==> src/rtl/bcd_scan_counter_if.sv <==
//------------------------------------------------------------------------------
// Module      : bcd_scan_counter_if
// Description : Control/status bundle of the BCD scan counter.
// Revision    : 1.0 - initial release
//------------------------------------------------------------------------------
`default_nettype none

interface bcd_scan_counter_if #(
    parameter int NUM_DIGITS = 3
);
    logic                      enable;
    logic                      up_down;
    logic                      load;
    logic [4*NUM_DIGITS-1:0]   load_value;
    logic                      blank_lz;
    logic [4*NUM_DIGITS-1:0]   count_bcd;
    logic                      wrap;
    logic [6:0]                seg_out;
    logic [NUM_DIGITS-1:0]     digit_sel;

    modport master (
        output enable, up_down, load, load_value, blank_lz,
        input  count_bcd, wrap, seg_out, digit_sel
    );

    modport slave (
        input  enable, up_down, load, load_value, blank_lz,
        output count_bcd, wrap, seg_out, digit_sel
    );
endinterface

`default_nettype wire

==> src/rtl/bcd_scan_counter.sv <==
//------------------------------------------------------------------------------
// Module      : bcd_scan_counter
// Description : N-digit BCD up/down counter with multiplexed 7-segment driver.
// Revision    : 1.0 - initial release
//------------------------------------------------------------------------------
`default_nettype none

module bcd_scan_counter #(
    parameter int NUM_DIGITS     = 3,
    parameter int TICK_DIV       = 1000000,
    parameter int SCAN_DIV       = 1000,
    parameter int SEG_ACTIVE_LOW = 0,
    parameter int SEL_ACTIVE_LOW = 0
) (
    input  logic               clk,
    input  logic               rst,
    bcd_scan_counter_if.slave  bus
);

    localparam int c_CW = 4 * NUM_DIGITS;
    localparam int c_PW = (TICK_DIV   > 1) ? $clog2(TICK_DIV)   : 1;
    localparam int c_SW = (SCAN_DIV   > 1) ? $clog2(SCAN_DIV)   : 1;
    localparam int c_IW = (NUM_DIGITS > 1) ? $clog2(NUM_DIGITS) : 1;

    localparam logic [c_PW-1:0]       c_PRESC_LAST = c_PW'(TICK_DIV - 1);
    localparam logic [c_SW-1:0]       c_SCAN_LAST  = c_SW'(SCAN_DIV - 1);
    localparam logic [c_IW-1:0]       c_IDX_LAST   = c_IW'(NUM_DIGITS - 1);
    localparam logic [6:0]            c_SEG_MASK   = (SEG_ACTIVE_LOW != 0) ? 7'h7F : 7'h00;
    localparam logic [NUM_DIGITS-1:0] c_SEL_MASK   = (SEL_ACTIVE_LOW != 0) ? {NUM_DIGITS{1'b1}} : '0;
    localparam logic [NUM_DIGITS-1:0] c_SEL_RESET  = NUM_DIGITS'(1);

    function automatic logic [6:0] glyph(input logic [3:0] d);
        case (d)
            4'd0:    glyph = 7'h3F;
            4'd1:    glyph = 7'h06;
            4'd2:    glyph = 7'h5B;
            4'd3:    glyph = 7'h4F;
            4'd4:    glyph = 7'h66;
            4'd5:    glyph = 7'h6D;
            4'd6:    glyph = 7'h7D;
            4'd7:    glyph = 7'h07;
            4'd8:    glyph = 7'h7F;
            4'd9:    glyph = 7'h6F;
            default: glyph = 7'h00;
        endcase
    endfunction

    logic [c_PW-1:0]       r_presc;
    logic [c_CW-1:0]       r_count;
    logic                  r_wrap;
    logic [c_SW-1:0]       r_scan_cnt;
    logic [c_IW-1:0]       r_scan_idx;
    logic [6:0]            r_seg;
    logic [NUM_DIGITS-1:0] r_sel;

    logic                  w_tick;
    logic                  w_carry;
    logic [c_CW-1:0]       w_next_count;
    logic [c_CW-1:0]       w_load_count;
    logic [NUM_DIGITS-1:0] w_upper_zero;
    logic                  w_zero_run;
    logic [3:0]            w_cur_digit;
    logic                  w_cur_blank;
    logic [NUM_DIGITS-1:0] w_onehot;
    logic [6:0]            w_glyph;

    assign w_tick = bus.enable && (r_presc == c_PRESC_LAST);

    // Ripple carry/borrow: w_carry left set after the top digit means roll-over.
    always_comb begin
        w_carry      = 1'b1;
        w_next_count = r_count;
        for (int i = 0; i < NUM_DIGITS; i++) begin
            if (w_carry) begin
                if (bus.up_down) begin
                    if (r_count[4*i +: 4] == 4'd9) begin
                        w_next_count[4*i +: 4] = 4'd0;
                    end else begin
                        w_next_count[4*i +: 4] = r_count[4*i +: 4] + 4'd1;
                        w_carry                = 1'b0;
                    end
                end else begin
                    if (r_count[4*i +: 4] == 4'd0) begin
                        w_next_count[4*i +: 4] = 4'd9;
                    end else begin
                        w_next_count[4*i +: 4] = r_count[4*i +: 4] - 4'd1;
                        w_carry                = 1'b0;
                    end
                end
            end
        end
    end

    always_comb begin
        w_load_count = '0;
        for (int i = 0; i < NUM_DIGITS; i++) begin
            w_load_count[4*i +: 4] = (bus.load_value[4*i +: 4] > 4'd9) ? 4'd0 : bus.load_value[4*i +: 4];
        end
    end

    // w_upper_zero[i]: digit i and every digit above it are zero.
    always_comb begin
        w_zero_run   = 1'b1;
        w_upper_zero = '0;
        for (int i = NUM_DIGITS - 1; i >= 0; i--) begin
            w_zero_run      = w_zero_run && (r_count[4*i +: 4] == 4'd0);
            w_upper_zero[i] = w_zero_run;
        end
    end

    always_comb begin
        w_cur_digit = 4'd0;
        w_cur_blank = 1'b0;
        w_onehot    = '0;
        for (int i = 0; i < NUM_DIGITS; i++) begin
            if (r_scan_idx == c_IW'(i)) begin
                w_cur_digit = r_count[4*i +: 4];
                w_cur_blank = bus.blank_lz && (i != 0) && w_upper_zero[i];
                w_onehot[i] = 1'b1;
            end
        end
        w_glyph = w_cur_blank ? 7'h00 : glyph(w_cur_digit);
    end

    always_ff @(posedge clk) begin
        if (rst) begin
            r_presc    <= '0;
            r_count    <= '0;
            r_wrap     <= 1'b0;
            r_scan_cnt <= '0;
            r_scan_idx <= '0;
            r_seg      <= 7'h3F ^ c_SEG_MASK;
            r_sel      <= c_SEL_RESET ^ c_SEL_MASK;
        end else begin
            r_wrap <= 1'b0;
            // Load wins over a coincident tick and restarts the prescale period.
            if (bus.load) begin
                r_count <= w_load_count;
                r_presc <= '0;
            end else if (bus.enable) begin
                r_presc <= w_tick ? '0 : r_presc + 1'b1;
                if (w_tick) begin
                    r_count <= w_next_count;
                    r_wrap  <= w_carry;
                end
            end

            if (r_scan_cnt == c_SCAN_LAST) begin
                r_scan_cnt <= '0;
                r_scan_idx <= (r_scan_idx == c_IDX_LAST) ? '0 : r_scan_idx + 1'b1;
            end else begin
                r_scan_cnt <= r_scan_cnt + 1'b1;
            end

            r_seg <= w_glyph ^ c_SEG_MASK;
            r_sel <= w_onehot ^ c_SEL_MASK;
        end
    end

    assign bus.count_bcd = r_count;
    assign bus.wrap      = r_wrap;
    assign bus.seg_out   = r_seg;
    assign bus.digit_sel = r_sel;

endmodule

`default_nettype wire

==> src/flat_wrapper.sv <==
// flat-port wrapper written by rule: the top's interface ports become plain ports
module bcd_scan_counter_flat 
#(
    parameter int NUM_DIGITS     = 3,
    parameter int TICK_DIV       = 1000000,
    parameter int SCAN_DIV       = 1000,
    parameter int SEG_ACTIVE_LOW = 0,
    parameter int SEL_ACTIVE_LOW = 0
)
  (clk, rst, bus_enable, bus_up_down, bus_load, bus_load_value, bus_blank_lz, bus_count_bcd, bus_wrap, bus_seg_out, bus_digit_sel);
  bcd_scan_counter_if #(.NUM_DIGITS(NUM_DIGITS)) bus_i ();
  input  logic clk;
  input  logic rst;
  input wire logic [$bits(bus_i.enable)-1:0] bus_enable;
  input wire logic [$bits(bus_i.up_down)-1:0] bus_up_down;
  input wire logic [$bits(bus_i.load)-1:0] bus_load;
  input wire logic [$bits(bus_i.load_value)-1:0] bus_load_value;
  input wire logic [$bits(bus_i.blank_lz)-1:0] bus_blank_lz;
  output wire logic [$bits(bus_i.count_bcd)-1:0] bus_count_bcd;
  output wire logic [$bits(bus_i.wrap)-1:0] bus_wrap;
  output wire logic [$bits(bus_i.seg_out)-1:0] bus_seg_out;
  output wire logic [$bits(bus_i.digit_sel)-1:0] bus_digit_sel;
  assign bus_i.enable = bus_enable;
  assign bus_i.up_down = bus_up_down;
  assign bus_i.load = bus_load;
  assign bus_i.load_value = bus_load_value;
  assign bus_i.blank_lz = bus_blank_lz;
  assign bus_count_bcd = bus_i.count_bcd;
  assign bus_wrap = bus_i.wrap;
  assign bus_seg_out = bus_i.seg_out;
  assign bus_digit_sel = bus_i.digit_sel;
  bcd_scan_counter #(.NUM_DIGITS(NUM_DIGITS), .TICK_DIV(TICK_DIV), .SCAN_DIV(SCAN_DIV), .SEG_ACTIVE_LOW(SEG_ACTIVE_LOW), .SEL_ACTIVE_LOW(SEL_ACTIVE_LOW)) u_core (.clk(clk), .rst(rst), .bus(bus_i));
endmodule
==> config.mk <==
export PLATFORM = asap7
export DESIGN_NAME = bcd_scan_counter_flat
export DESIGN_NICKNAME = d
export VERILOG_FILES = /design/src/rtl/bcd_scan_counter_if.sv /design/src/rtl/bcd_scan_counter.sv /design/src/flat_wrapper.sv
export SDC_FILE = /design/constraint.sdc
export NUM_CORES = 1
export LEC_CHECK = 0
export BUFFER_PORTS_ARGS = -buffer_cell BUFx2_ASAP7_75t_R
export CORE_MARGIN = 2
export CORE_UTILIZATION = 35
export CORNER = BC
export DETAILED_ROUTE_END_ITERATION = 10
export PLACE_DENSITY = 0.53
export SLEW_MARGIN = 25
export SYNTH_ARGS = -nofsm -noshare
export SYNTH_HDL_FRONTEND = slang
export SYNTH_SLANG_ARGS = --single-unit
==> constraint.sdc <==
# times in ps, capacitances in fF
create_clock -name clk -period 310 [get_ports clk]
set_clock_uncertainty 10 [all_clocks]
set_input_delay 62 -clock clk [delete_from_list [all_inputs] [get_ports clk]]
set_output_delay 62 -clock clk [all_outputs]
set_load 10 [all_outputs]
==> asap7_excerpts/config.mk <==
# From asap7/config.mk (excerpt)
# The design's config.mk overrides what is set with ?=.
export DONT_USE_CELLS          = *x1p*_ASAP7* *xp*_ASAP7*
export DONT_USE_CELLS          += SDF* ICG*
export PLACE_DENSITY ?= 0.60
export MIN_ROUTING_LAYER       ?= M2
export MIN_CLK_ROUTING_LAYER   ?= M4
export MAX_ROUTING_LAYER       ?= M7
==> asap7_excerpts/tech.lef <==
# From asap7/lef/asap7_tech_1x_201209.lef (excerpt)
LAYER M1
  TYPE ROUTING ;
  DIRECTION VERTICAL ;
  PITCH 0.036 ;
  WIDTH 0.018 ;
END M1
LAYER M2
  TYPE ROUTING ;
  DIRECTION HORIZONTAL ;
  WIDTH 0.018 ;
  PITCH 0.045 0.036 ;
END M2
LAYER M3
  TYPE ROUTING ;
  DIRECTION VERTICAL ;
  PITCH 0.036 ;
  WIDTH 0.018 ;
END M3
LAYER M4
  TYPE ROUTING ;
  DIRECTION HORIZONTAL ;
  PITCH 0.048 ;
  WIDTH 0.024 ;
END M4
LAYER M5
  TYPE ROUTING ;
  DIRECTION VERTICAL ;
  PITCH 0.048 ;
  WIDTH 0.024 ;
END M5
LAYER M6
  TYPE ROUTING ;
  DIRECTION HORIZONTAL ;
  PITCH 0.064 ;
  WIDTH 0.032 ;
END M6
LAYER M7
  TYPE ROUTING ;
  DIRECTION VERTICAL ;
  PITCH 0.064 ;
  WIDTH 0.032 ;
  TYPE ROUTING ;
  DIRECTION VERTICAL ;
END M7
# From asap7/lef/asap7sc7p5t_28_R_1x_220121a.lef (excerpt)
SITE asap7sc7p5t
  CLASS CORE ;
  SIZE 0.054 BY 0.270 ;
END asap7sc7p5t
==> asap7_excerpts/setRC.tcl <==
# From asap7/setRC.tcl (excerpt)
# kohm/um and fF/um, for estimates until the routed wires are extracted.
set_layer_rc -layer M2 -resistance 4.62311E-02 -capacitance 1.84542E-01
set_layer_rc -layer M3 -resistance 3.63251E-02 -capacitance 1.53955E-01
set_layer_rc -layer M4 -resistance 2.03083E-02 -capacitance 1.89434E-01
set_layer_rc -layer M5 -resistance 1.93005E-02 -capacitance 1.71593E-01
set_layer_rc -layer M6 -resistance 1.18619E-02 -capacitance 1.76146E-01
set_layer_rc -layer M7 -resistance 1.25311E-02 -capacitance 1.47030E-01
set_wire_rc -signal -resistance 3.23151E-02 -capacitance 1.73323E-01
set_wire_rc -clock -resistance 5.13971E-02 -capacitance 1.44549E-01
==> asap7_excerpts/cells.lib <==
/* An excerpt, not the whole library; the values are those that the flow read. Cells: for some kinds
   of gate, the type with the most total area after synthesis of the first run. Some cells of the
   worst setup path after synthesis of the first run are included. Delay tables are given for some
   arcs of that path, cut to the rows and columns near its slews and loads. The other tables are
   samples, cut to their first index points. All files have the units and conditions of the first.
   Other cells, attributes and tables are omitted. */
/* asap7/lib/NLDM/asap7sc7p5t_AO_RVT_FF_nldm_211120.lib.gz */
library (asap7sc7p5t_AO_RVT_FF_nldm_211120) {
  delay_model : table_lookup;
  capacitive_load_unit (1,ff);
  leakage_power_unit : "1pW";
  time_unit : "1ps";
  voltage_unit : "1V";
  nom_temperature : 0;
  nom_voltage : 0.77;
  operating_conditions (PVT_0P77V_0C) {
    process : 1;
    temperature : 0;
    voltage : 0.77;
  }
  lu_table_template (delay_template_7x7_x1) {
    variable_1 : input_net_transition;
    variable_2 : total_output_net_capacitance;
  }
  cell (AOI21x1_ASAP7_75t_R) {
    area : 0.11664;
    pin (Y) {
      direction : output;
      function : "(!A1 * !B) + (!A2 * !B)";
      max_capacitance : 23.04;
      timing () {
        related_pin : "A2";
        timing_sense : negative_unate;
        timing_type : combinational;
        cell_rise (delay_template_7x7_x1) {
          index_1 ("10, 20");
          index_2 ("2.88, 5.76");
          values ( \
            "14.3608, 21.6687", \
            "16.7629, 24.143" \
          );
        }
      }
    }
    pin (A1) {
      direction : input;
      capacitance : 1.23979;
    }
    pin (A2) {
      direction : input;
      capacitance : 1.08977;
    }
    pin (B) {
      direction : input;
      capacitance : 1.24162;
    }
  }
}
/* asap7/lib/NLDM/asap7sc7p5t_INVBUF_RVT_FF_nldm_220122.lib.gz */
library (asap7sc7p5t_INVBUF_RVT_FF_nldm_211120) {
  lu_table_template (delay_template_7x7_x1) {
    variable_1 : input_net_transition;
    variable_2 : total_output_net_capacitance;
  }
  cell (INVx1_ASAP7_75t_R) {
    area : 0.04374;
    pin (Y) {
      direction : output;
      function : "!A";
      max_capacitance : 46.08;
      timing () {
        related_pin : "A";
        timing_sense : negative_unate;
        timing_type : combinational;
        cell_fall (delay_template_7x7_x1) {
          index_1 ("20, 40");
          index_2 ("11.52, 23.04");
          values ( \
            "34.4354, 61.0358", \
            "40.9069, 67.4718" \
          );
        }
      }
    }
    pin (A) {
      direction : input;
      capacitance : 0.683716;
    }
  }
}
/* asap7/lib/NLDM/asap7sc7p5t_OA_RVT_FF_nldm_211120.lib.gz */
library (asap7sc7p5t_OA_RVT_FF_nldm_211120) {
  lu_table_template (delay_template_7x7_x1) {
    variable_1 : input_net_transition;
    variable_2 : total_output_net_capacitance;
  }
  power_lut_template (power_template_7x7_x1) {
    variable_1 : input_transition_time;
    variable_2 : total_output_net_capacitance;
  }
  cell (OA211x2_ASAP7_75t_R) {
    area : 0.11664;
    leakage_power () {
      value : 109.87;
    }
    pin (Y) {
      direction : output;
      function : "(A1 * B * C) + (A2 * B * C)";
      max_capacitance : 92.16;
      timing () {
        related_pin : "A2";
        timing_sense : positive_unate;
        timing_type : combinational;
        cell_fall (delay_template_7x7_x1) {
          index_1 ("40, 80");
          index_2 ("1.44, 2.88");
          values ( \
            "32.2548, 35.0184", \
            "40.6716, 43.6046" \
          );
        }
      }
      internal_power () {
        related_pin : "C";
        when : "(!A1 * A2 * B)";
        rise_power (power_template_7x7_x1) {
          index_1 ("5, 10");
          index_2 ("1.44, 2.88");
          values ( \
            "0.241871, 0.248194", \
            "0.239628, 0.245737" \
          );
        }
      }
    }
    pin (A1) {
      direction : input;
      capacitance : 0.541166;
    }
    pin (A2) {
      direction : input;
      capacitance : 0.570419;
    }
    pin (B) {
      direction : input;
      capacitance : 0.437017;
    }
    pin (C) {
      direction : input;
      capacitance : 0.447261;
    }
  }
}
/* asap7/lib/NLDM/asap7sc7p5t_SIMPLE_RVT_FF_nldm_211120.lib.gz */
library (asap7sc7p5t_SIMPLE_RVT_FF_nldm_250407) {
  lu_table_template (delay_template_7x7) {
    variable_1 : input_net_transition;
    variable_2 : total_output_net_capacitance;
  }
  cell (AND3x1_ASAP7_75t_R) {
    area : 0.08748;
    cell_leakage_power : 64.4823;
    leakage_power () {
      value : 64.4823;
    }
    pin (Y) {
      direction : output;
      function : "(A * B * C)";
      max_capacitance : 46.08;
    }
    pin (A) {
      direction : input;
      capacitance : 0.653322;
    }
    pin (B) {
      direction : input;
      capacitance : 0.612447;
    }
    pin (C) {
      direction : input;
      capacitance : 0.645417;
    }
  }
  cell (OR3x1_ASAP7_75t_R) {
    area : 0.08748;
    cell_leakage_power : 72.8067;
    leakage_power () {
      value : 72.8067;
    }
    pin (Y) {
      direction : output;
      function : "(A) + (B) + (C)";
      max_capacitance : 46.08;
    }
    pin (A) {
      direction : input;
      capacitance : 0.653695;
    }
    pin (B) {
      direction : input;
      capacitance : 0.613187;
    }
    pin (C) {
      direction : input;
      capacitance : 0.646268;
    }
  }
  cell (OR4x1_ASAP7_75t_R) {
    area : 0.10206;
    pin (Y) {
      direction : output;
      function : "(A) + (B) + (C) + (D)";
      max_capacitance : 46.08;
      timing () {
        related_pin : "A";
        timing_sense : positive_unate;
        timing_type : combinational;
        cell_fall (delay_template_7x7) {
          index_1 ("10, 20, 40");
          index_2 ("1.44, 2.88");
          values ( \
            "25.6279, 30.3266", \
            "28.3186, 33.0125", \
            "33.297, 38.0753" \
          );
        }
      }
    }
    pin (A) {
      direction : input;
      capacitance : 0.65693;
    }
    pin (B) {
      direction : input;
      capacitance : 0.613645;
    }
    pin (C) {
      direction : input;
      capacitance : 0.612334;
    }
    pin (D) {
      direction : input;
      capacitance : 0.630443;
    }
  }
}
/* asap7/lib/NLDM/asap7sc7p5t_SEQ_RVT_FF_nldm_220123.lib */
library (asap7sc7p5t_SEQ_RVT_FF_nldm_220123) {
  power_lut_template (passive_power_template_7x1) {
    variable_1 : input_transition_time;
  }
  cell (DFFHQNx1_ASAP7_75t_R) {
    area : 0.2916;
    leakage_power () {
      value : 150.698;
    }
    pin (QN) {
      direction : output;
      function : "IQN";
      max_capacitance : 46.08;
    }
    pin (CLK) {
      direction : input;
      capacitance : 0.52201;
      internal_power () {
        when : "(!D * !QN)";
        fall_power (passive_power_template_7x1) {
          index_1 ("5, 10, 20");
          values ( \
            "0.729938, 0.724046, 0.718802" \
          );
        }
      }
    }
    pin (D) {
      direction : input;
      capacitance : 0.62135;
    }
    ff (IQN,IQNN) {
      clocked_on : "CLK";
      next_state : "!D";
    }
  }
}
* The excerpt's cells in the synthesized netlist of the first run
** Instances and area
- DFFHQNx1 :: number 55, area 16.038 sq um
- OA211x2 :: number 23, area 2.683 sq um
- AND3x1 :: number 30, area 2.624 sq um
- OR3x1 :: number 29, area 2.537 sq um
- OR4x1 :: number 24, area 2.449 sq um
- INVx1 :: number 39, area 1.706 sq um
- AOI21x1 :: number 8, area 0.933 sq um
- types not in the excerpt (29) :: number 214, area 23.109 sq um
- total :: number 422, area 52.080 sq um

* Worst setup path after synthesis of the first run, arc by arc
No wires, ideal clock.
** Start of the path
- Path kind :: reg-to-reg
- Launch clock arrival :: 0.0 ps
** Arc by arc
- DFFHQNx1 :: pins CLK to QN, edge in and out rise to rise, slew at the input 0.0 ps, output load 4.17 fF, cell delay 45.1 ps, arrival at the output 45.1 ps
- INVx1 :: pins A to Y, edge in and out rise to fall, slew at the input 33.1 ps, output load 13.07 fF, cell delay 42.3 ps, arrival at the output 87.3 ps
- OA211x2 :: pins A2 to Y, edge in and out fall to fall, slew at the input 67.2 ps, output load 0.58 fF, cell delay 36.3 ps, arrival at the output 123.6 ps
- BUFx2 :: pins A to Y, edge in and out fall to fall, slew at the input 9.5 ps, output load 5.03 fF, cell delay 19.9 ps, arrival at the output 143.5 ps
- OR4x1 :: pins A to Y, edge in and out fall to fall, slew at the input 15.6 ps, output load 2.35 fF, cell delay 30.1 ps, arrival at the output 173.6 ps
- AOI21x1 :: pins A2 to Y, edge in and out fall to rise, slew at the input 18.4 ps, output load 3.92 fF, cell delay 19.0 ps, arrival at the output 192.6 ps
- OA211x2 :: pins B to Y, edge in and out rise to rise, slew at the input 29.2 ps, output load 0.62 fF, cell delay 23.0 ps, arrival at the output 215.7 ps
** End of the path
- Data arrival time :: 215.7 ps
- Required time :: 284.8 ps
- Path slack :: 69.1 ps

==> flow_summary.ini, run 1 <==
[status]
status = complete, no violations

[sta]
tightest_slew_ps = 86.2
finalSetupTns_ps = 0
final_max_slew_viol_count = 0
max-slew-margin-rel = 0.731
fin_crit_ps = 267
finalCritPeriodShare = 0.863
setup-violations-final = 0
rsz0062_at_grt = false
max_freq_ghz = 3.74
hold_violations = 0

[synthesis]
post-synth-top-area-cell = DFFHQNx1
ys_warn_count = 1
synth-simple-area-share = 0.315
synthesis.area_um2 = 52.1
synthCells = 422
synth_area_leaders = DFFHQNx1 31%, OA211x2 5.2%, AND3x1 5.0%
syn-num-nets = 440
synth.distinct_cells = 36
synth_top_cell_area_share = 0.308
synth_comb_area_leader = simple AND/OR/NAND/NOR gates
synth-xor-area-share = 0.0462
synth_compound_area_frac = 0.258
synth_fa_ha_area_frac = 0
avgSynthCellArea_um2 = 0.123
ys_seq_area_frac = 0.308
yosys_register_bits = 55

[global_route]
overflow = 0
grt_pass1_vias = 3440
grt_pass1_wl_mm = 1.74
grt_usage = 0.0502
grt_max_degree = 21

[clocking]
hold_buffers = 0
cts.sinks = 55
htree_levels = 2
cts_setup_buffers = 0
cts_resized = 0
clockBufferDepth = 2
clk_pin_slew_worst_paths_ps = 24
cts_tree = built
clock-root-buffer = BUFx4
numCtsBuffers = 5
clk_latency_ps = 47

[detailed_routing]
drt_wl_total_mm = 1.10
wl_per_cell_um = 2.05
firstDrtPassIters = 2
via_count = 3908
route.m4.wl_um = 80
drt-initial-drc-count = 154
dr.max_layer_used = M5
wl_m2_um = 488
wl_m3_um = 500
viasPerCell = 7.28
ant_nets = 0
route.detailed.drc = 0

[floorplan]
initial_core_util = 0.362
fp.dieW_um = 16.2
die-area_um2 = 262
rows = 44
fp.coreArea_um2 = 144
io_pins = 41
fp.dieH_um = 16.2

[job]
drv_cap = 0

[worst_setup_path]
arrival_ps = 195
cp_data_required_time_ps = 238
max_stage_delay_ps = 71
critPathSlowestCell = DFFHQNx1
endpoint_kind = output pin
crit_fanout = 14
cp_cell_sequence = INVx1, BUFx2
crit_type = register to output pin
cp-start-kind = register

[power_and_ir_drop]
leakage_uw = 0.0343
p_clk_frac = 0.301
vdd_drop_max_mv = 2.53
power_switching_uw = 189
sw_frac_of_total = 0.305
p_int_uw = 431
power_density_nw_per_um2 = 10800
seq_power_share = 0.468
p_comb_frac = 0.231

[layout]
final_cell_mix = 55 x DFFHQNx1, 40 x BUFx2, 39 x INVx1
seq_area_um2 = 16.0
fill_cells = 736
final_common_cell = DFFHQNx1
syn_to_final_growth_pct = 9.85
final_util = 0.398
finalNonFillerCells = 537
multiInputGateArea_um2 = 32.2
fin_nets = 466
layout-drive-gt1-share = 0.343
diodes = 0

[place]
place_inst = 529
routabilityCongestion = 0.550
place_hpwl_um = 845
port_buffers = 40

[hold_path]
min_path_type = primary input to register
==> per-stage QoR <==
| step | worst slack, ps | hold WS (ps) | power [uW] | cell area, um2 |
|---|---|---|---|---|
| 6_report | 42.6 | 18.9 | 620 | 57.2 |
| 3_5_place_dp | 41.2 | 37.2 | 444 | 56.0 |
| 5_1_grt | 36.5 | 16.8 | 638 | 57.2 |
| 3_3_place_gp | 43.1 | 36.9 | 444 | 56.0 |
| 4_1_cts | 44.2 | 17.5 | 625 | 57.2 |
| 2_1_floorplan | 69.1 | 34.8 | 421 | 52.1 |
==> final cells by class <==
type                    instances  share of cell area
flip-flops and latches         55               0.280
clock inverters                 1             0.00178
well taps                      88              0.0449
inverters                      40              0.0308
repair buffers                 46              0.0601
clock buffers                   7              0.0186
multi-input cells             300               0.563
==> power by group through the flow <==
stage	Sequential (uW)	Combinational, uW	Clock [uW]
2_1_floorplan	294	127	0
3_3_place_gp	301	144	0
3_5_place_dp	301	144	0
4_1_cts	290	144	191
5_1_grt	291	150	197
6_report	290	143	187
==> worst max-delay path: cells and delay by family, from the launching register on <==
kind | cells | cell delay [ps]
flip-flops | 1 | 71
buffers and inverters | 2 | 73
==> final timing paths <==
check | depth (start not counted) | endpoint | slack, ps | startpoint
hold reg to reg | 1 | u_core.r_scan_cnt[7] | 37 | u_core.r_scan_cnt[7]
setup / recovery | 2 | bus_count_bcd[8] | 43 | u_core.bus.count_bcd[8]
hold / removal | 2 | u_core.r_presc[0] | 19 | bus_enable
setup reg to reg | 5 | u_core.bus.count_bcd[4] | 44 | u_core.r_presc[3]
==> logic make-up after synthesis <==
group           after synthesis
compound gates              108
xor+xnor                     15
buf+inv                      67
flops                        55
simple gates                177
==> sequential cells by signal, indices dropped and copies added (netlist names) <==
signal / count
u_core.r_scan_cnt: 10
u_core.bus.wrap: 1
u_core.r_scan_idx: 2
u_core.bus.count_bcd: 12
u_core.bus.digit_sel: 3
u_core.bus.seg_out: 7
u_core.r_presc: 20
==> layer usage <==
metal,vias to the layer above,track usage
M7,-,0
M6,0,0
M5,0,0.0143
M4,28,0.0140
M3,185,0.0916
M2,2117,0.124
M1,1578,-
==> Yosys cell counts <==
master	number
AOI221x1	2
OAI21x1	20
OR2x4	1
NAND3x1	1
OA221x2	1
OR4x1	24
OA33x2	2
AOI21x1	8
OAI22x1	1
AND4x1	8
XOR2x2	11
BUFx6f	1
OA22x2	1
OA31x2	3
XNOR2x2	4
AND3x1	30
AO21x2	2
AND2x2	25
OR3x1	29
INVx1	39
AO221x1	5
OR5x1	10
AO31x2	1
OA21x2	13
OA211x2	23
AOI211x1	6
NOR2x1	15
AND5x1	2
NAND2x1	22
BUFx2	26
AO211x2	2
DFFHQNx1	55
AO21x1	18
OR2x2	9
INVx2	1
OR3x2	1
(Power assumes the default switching activity.)
==> inputs of run 2 (changes only) <==
--- a/config.mk
+++ b/config.mk
@@ -7,10 +7,10 @@
 export LEC_CHECK = 0
 export BUFFER_PORTS_ARGS = -buffer_cell BUFx2_ASAP7_75t_R
 export CORE_MARGIN = 2
-export CORE_UTILIZATION = 35
+export CORE_UTILIZATION = 60
 export CORNER = BC
 export DETAILED_ROUTE_END_ITERATION = 10
-export PLACE_DENSITY = 0.53
+export PLACE_DENSITY = 0.81
 export SLEW_MARGIN = 25
 export SYNTH_ARGS = -nofsm -noshare
 export SYNTH_HDL_FRONTEND = slang
==> run 2 against run 1 <==
  * Sequential cell count unchanged
  * Via count up 3.9%
  * Critical path type is now register to register
  * Final cell count down 4.3%
  * Highest routed layer unchanged
  * Design area down 2.2%
  * Maximum frequency up 1.0%
  * Non-clock buffer count down 1
  * Critical path depth up 3
  * Sequential power about the same
==> flow_summary.ini, run 2 (synthesis gave the netlist of run 1 again) <==
[status]
status = complete, no violations

[detailed_routing]
wl_per_cell_um = 2.02
drt_wl_total_mm = 1.04
viasPerCell = 7.90
route.detailed.drc = 0
via_count = 4060
ant_nets = 0
drt-initial-drc-count = 186
firstDrtPassIters = 4

[worst_setup_path]
crit_top_cell = OR5x1
arrival_ps = 291
rrSetupSlack_ps = 45
critPathSlowestCell = OR5x1
crit_start = u_core.r_presc[3]
crit_fanout = 13
cp-start-kind = register
cp.depth = 5
worstSetupEndpoint = u_core.bus.count_bcd[4]
max_stage_delay_ps = 63
cp_data_required_time_ps = 336
cp_num_buf_inv = 0
timing.rr.start = u_core.r_presc[3]
cp_cell_sequence = OR4x1, OR5x1, OR5x1, OR5x1, NAND3x1
r2r_cells = 5
crit_family = simple AND/OR/NAND/NOR gates
rr_endpoint = u_core.bus.count_bcd[4]
endpoint_kind = register
crit_type = register to register

[layout]
layout-drive-gt1-share = 0.342
finalNonFillerCells = 514
final_cell_mix = 55 x DFFHQNx1, 46 x BUFx2, 39 x INVx1
fin_area_um2 = 56.0
final_common_cell = DFFHQNx1
fin_nets = 465
diodes = 0
largest_register_ffs = 20
syn_to_final_growth_pct = 7.47
top_register = u_core.r_presc

[clocking]
cts_setup_buffers = 0
clock-root-buffer = BUFx2
cts.sinks = 55
numCtsBuffers = 5
hold_buffers = 0
cts_resized = 0
clk_pin_slew_worst_paths_ps = 39
clk_latency_ps = 45
cts_tree = built
htree_levels = 2
clockBufferDepth = 2

[floorplan]
initial_core_util = 0.633
fp.coreArea_um2 = 82.3
fp.dieH_um = 13.3
io_pins = 41
rows = 33
fp.dieW_um = 13.3
die-area_um2 = 177

[global_route]
grt_pass1_wl_mm = 1.71
grt_max_degree = 21
grt_usage = 0.0700
grt_pass1_vias = 3645
overflow = 0

[power_and_ir_drop]
p_comb_frac = 0.252
leakage_uw = 0.0337
p_clk_frac = 0.226
power_switching_uw = 184
seq_power_share = 0.521
vdd_drop_max_mv = 3.03
power_density_nw_per_um2 = 10000
sw_frac_of_total = 0.329
p_int_uw = 376

[sta]
fin_ws_ps = 45.2
tightest_slew_ps = 102
final_max_slew_viol_count = 0
finalCritPeriodShare = 0.854
max-slew-margin-rel = 0.682
hold_violations = 0
max_freq_ghz = 3.78
finalSetupTns_ps = 0
fin_crit_ps = 265
setup-violations-final = 0
rsz0062_at_grt = false

[place]
routabilityCongestion = 0.574
placed_cell_area_um2 = 55.3
port_buffers = 40
place_hpwl_um = 788
dp_slack_ps = 42.7
place_inst = 506

[hold_path]
min_path_type = primary input to register
worstHoldStart = bus_enable
min_path_cells = 2

[job]
drv_cap = 0
## run 2: cell count changes in the layout (fill, tap and decap cells not counted), sizes merged
cell and delta:
BUF -1
## run 2: how the worst min path moves through the flow
| stage | to |
|---|---|
| global route | u_core.r_presc[0] |
| floorplan | u_core.r_scan_cnt[7] |
| CTS | u_core.r_presc[0] |
| global placement | u_core.r_scan_cnt[7] |
| detailed placement | u_core.r_scan_cnt[7] |
| finish | u_core.r_presc[0] |
## run 2: stage by stage
stage	power, uW	utilization	hold slack, ps
floorplan	421	-	34.8
global placement	441	0.672	36.4
detailed placement	443	0.672	37.1
CTS	560	0.680	19.8
global route	573	0.680	17.3
finish	560	0.680	20.0
## run 2: area by class of cell
class / count / area, um2
multi-input combinational: 300 / 32.2
fill: 461 / 26.3
sequential: 55 / 16.0
timing repair buffer: 45 / 3.35
tap: 66 / 1.92
inverter: 40 / 1.76
clock buffer: 7 / 0.554
clock inverter: 1 / 0.102
## run 2: power groups by stage
stage	Combinational (uW)	Sequential (uW)	Clock, uW
3_5_place_dp	141	302	0
4_1_cts	141	292	127
6_report	141	292	127
3_3_place_gp	139	302	0
5_1_grt	146	293	135
2_1_floorplan	127	294	0
## run 2: routing by layer
metal	track usage	routed length (um)
M7	0	0
M6	0	0
M5	0.0166	31
M4	0.0182	108
M3	0.145	512
M2	0.158	386
==> inputs of run 3 (changes only) <==
--- a/config.mk
+++ b/config.mk
@@ -11,6 +11,7 @@
 export CORNER = BC
 export DETAILED_ROUTE_END_ITERATION = 10
 export PLACE_DENSITY = 0.81
+export REMOVE_ABC_BUFFERS = 1
 export SLEW_MARGIN = 25
 export SYNTH_ARGS = -nofsm -noshare
 export SYNTH_HDL_FRONTEND = slang
==> run 3 against run 2 <==
  * Non-clock buffer count did not move
  * Design area rose by 0.31%
  * First-iteration DRC count fell by 72%
  * Sequential cell count did not move
  * Routed wire length fell by 3.8%
  * Sequential share of layout area fell by 0.089 points
  * Die area did not move
  * Hold slack got worse by 2.3 ps
  * Worst setup slack got worse by 3.4 ps
  * Critical path type unchanged
==> flow_summary.ini, run 3 (synthesis gave the netlist of run 1 again) <==
[layout]
top_register = u_core.r_presc
finalNonFillerCells = 514
layout-drive-gt1-share = 0.342
final_common_cell = DFFHQNx1
syn_to_final_growth_pct = 7.81
fin_nets = 465
fin_area_um2 = 56.1
largest_register_ffs = 20
final_util = 0.682
diodes = 0
final_cell_mix = 55 x DFFHQNx1, 46 x BUFx2, 39 x INVx1

[clocking]
clk_latency_ps = 47
clk_pin_slew_worst_paths_ps = 42
clock-root-buffer = BUFx2
cts_setup_buffers = 0
cts_tree = built
htree_levels = 2
clockBufferDepth = 2
cts_resized = 0
numCtsBuffers = 5
hold_buffers = 0
cts.sinks = 55

[power_and_ir_drop]
vdd_drop_max_mv = 2.78
p_clk_frac = 0.222
p_int_uw = 371
p_comb_frac = 0.256
leakage_uw = 0.0337
sw_frac_of_total = 0.334
power_density_nw_per_um2 = 9930
power_switching_uw = 186
seq_power_share = 0.522

[detailed_routing]
firstDrtPassIters = 3
drt_wl_total_um = 999
ant_nets = 0
viasPerCell = 7.63
via_count = 3923
drt-initial-drc-count = 52
route.detailed.drc = 0
wl_per_cell_um = 1.94

[worst_setup_path]
rr_endpoint = u_core.bus.count_bcd[4]
rrSetupSlack_ps = 42
cp_data_required_time_ps = 333
r2r_cells = 5
worstSetupEndpoint = u_core.bus.count_bcd[4]
crit_fanout = 13
endpoint_kind = register
timing.rr.start = u_core.r_presc[3]
cp-start-kind = register
crit_type = register to register
arrival_ps = 291
crit_start = u_core.r_presc[3]

[sta]
finalCritPeriodShare = 0.865
fin_ws_ps = 41.9
final_max_slew_viol_count = 0
max-slew-margin-rel = 0.739
rsz0062_at_grt = false
tightest_slew_ps = 83.6
finalSetupTns_ps = 0
max_freq_ghz = 3.73
fin_crit_ps = 268
hold_violations = 0
setup-violations-final = 0

[place]
dp_slack_ps = 44.3
placed_cell_area_um2 = 55.3
place_hpwl_um = 759
port_buffers = 40
place_inst = 506
routabilityCongestion = 0.560

[global_route]
top_usage_layer = M2
grt_pass1_wl_mm = 1.63
use_m2 = 0.153
overflow = 0
use_m4 = 0.0224
grt_usage = 0.0665
grt_pass1_vias = 3523
grt_max_degree = 21
m3_usage = 0.134

[floorplan]
die-area_um2 = 177
fp.coreArea_um2 = 82.3
initial_core_util = 0.633
fp.dieH_um = 13.3
io_pins = 41
rows = 33
fp.dieW_um = 13.3

[status]
status = complete, no violations

[job]
drv_cap = 0

[hold_path]
min_path_type = primary input to register
## run 3: area by class of cell
cell class / instances / area, um2
Clock buffer: 6 / 0.437
Clock inverter: 2 / 0.394
Fill cell: 450 / 26.1
Inverter: 40 / 1.76
Multi-Input combinational cell: 300 / 32.2
Sequential cell: 55 / 16.0
Tap cell: 66 / 1.92
Timing Repair Buffer: 45 / 3.35
## run 3: critical path, cell delays in order, from the launching register on
cell	delay, ps
DFFHQNx1	55
OR4x1	37
OR5x1	32
OR5x1	61
OR5x1	41
NAND3x1	14
## run 3: metrics by stage
stage | hold WS [ps] | total power, uW
after global routing | 15.7 | 570
after detailed placement | 36.8 | 443
after CTS | 18.1 | 558
after floorplan | 34.8 | 412
after global placement | 36.4 | 442
final | 17.6 | 557
## run 3: power groups by stage
stage                     sequential (uW)  clock, uW  combinational (uW)
after floorplan                       300          0                 113
after global placement                300          0                 141
after detailed placement              300          0                 142
after CTS                             290        125                 143
after global routing                  291        131                 148
final                                 291        124                 143
## run 3: worst min path at each step
stage                                     from  slack (ps)              endpoint  depth (start not counted)
after floorplan           u_core.r_scan_cnt[7]          35  u_core.r_scan_cnt[7]                          1
after global placement    u_core.r_scan_cnt[7]          36  u_core.r_scan_cnt[7]                          1
after detailed placement  u_core.r_scan_cnt[7]          37  u_core.r_scan_cnt[7]                          1
after CTS                           bus_enable          18     u_core.r_presc[0]                          2
after global routing                bus_enable          16     u_core.r_presc[0]                          2
final                               bus_enable          18     u_core.r_presc[0]                          2
## run 3: per-layer routing
layer,wire length (um),vias up
M1,-,1576
M2,389,2092
M3,487,231
M4,104,24
M5,17,0
M6,0,0
M7,0,-
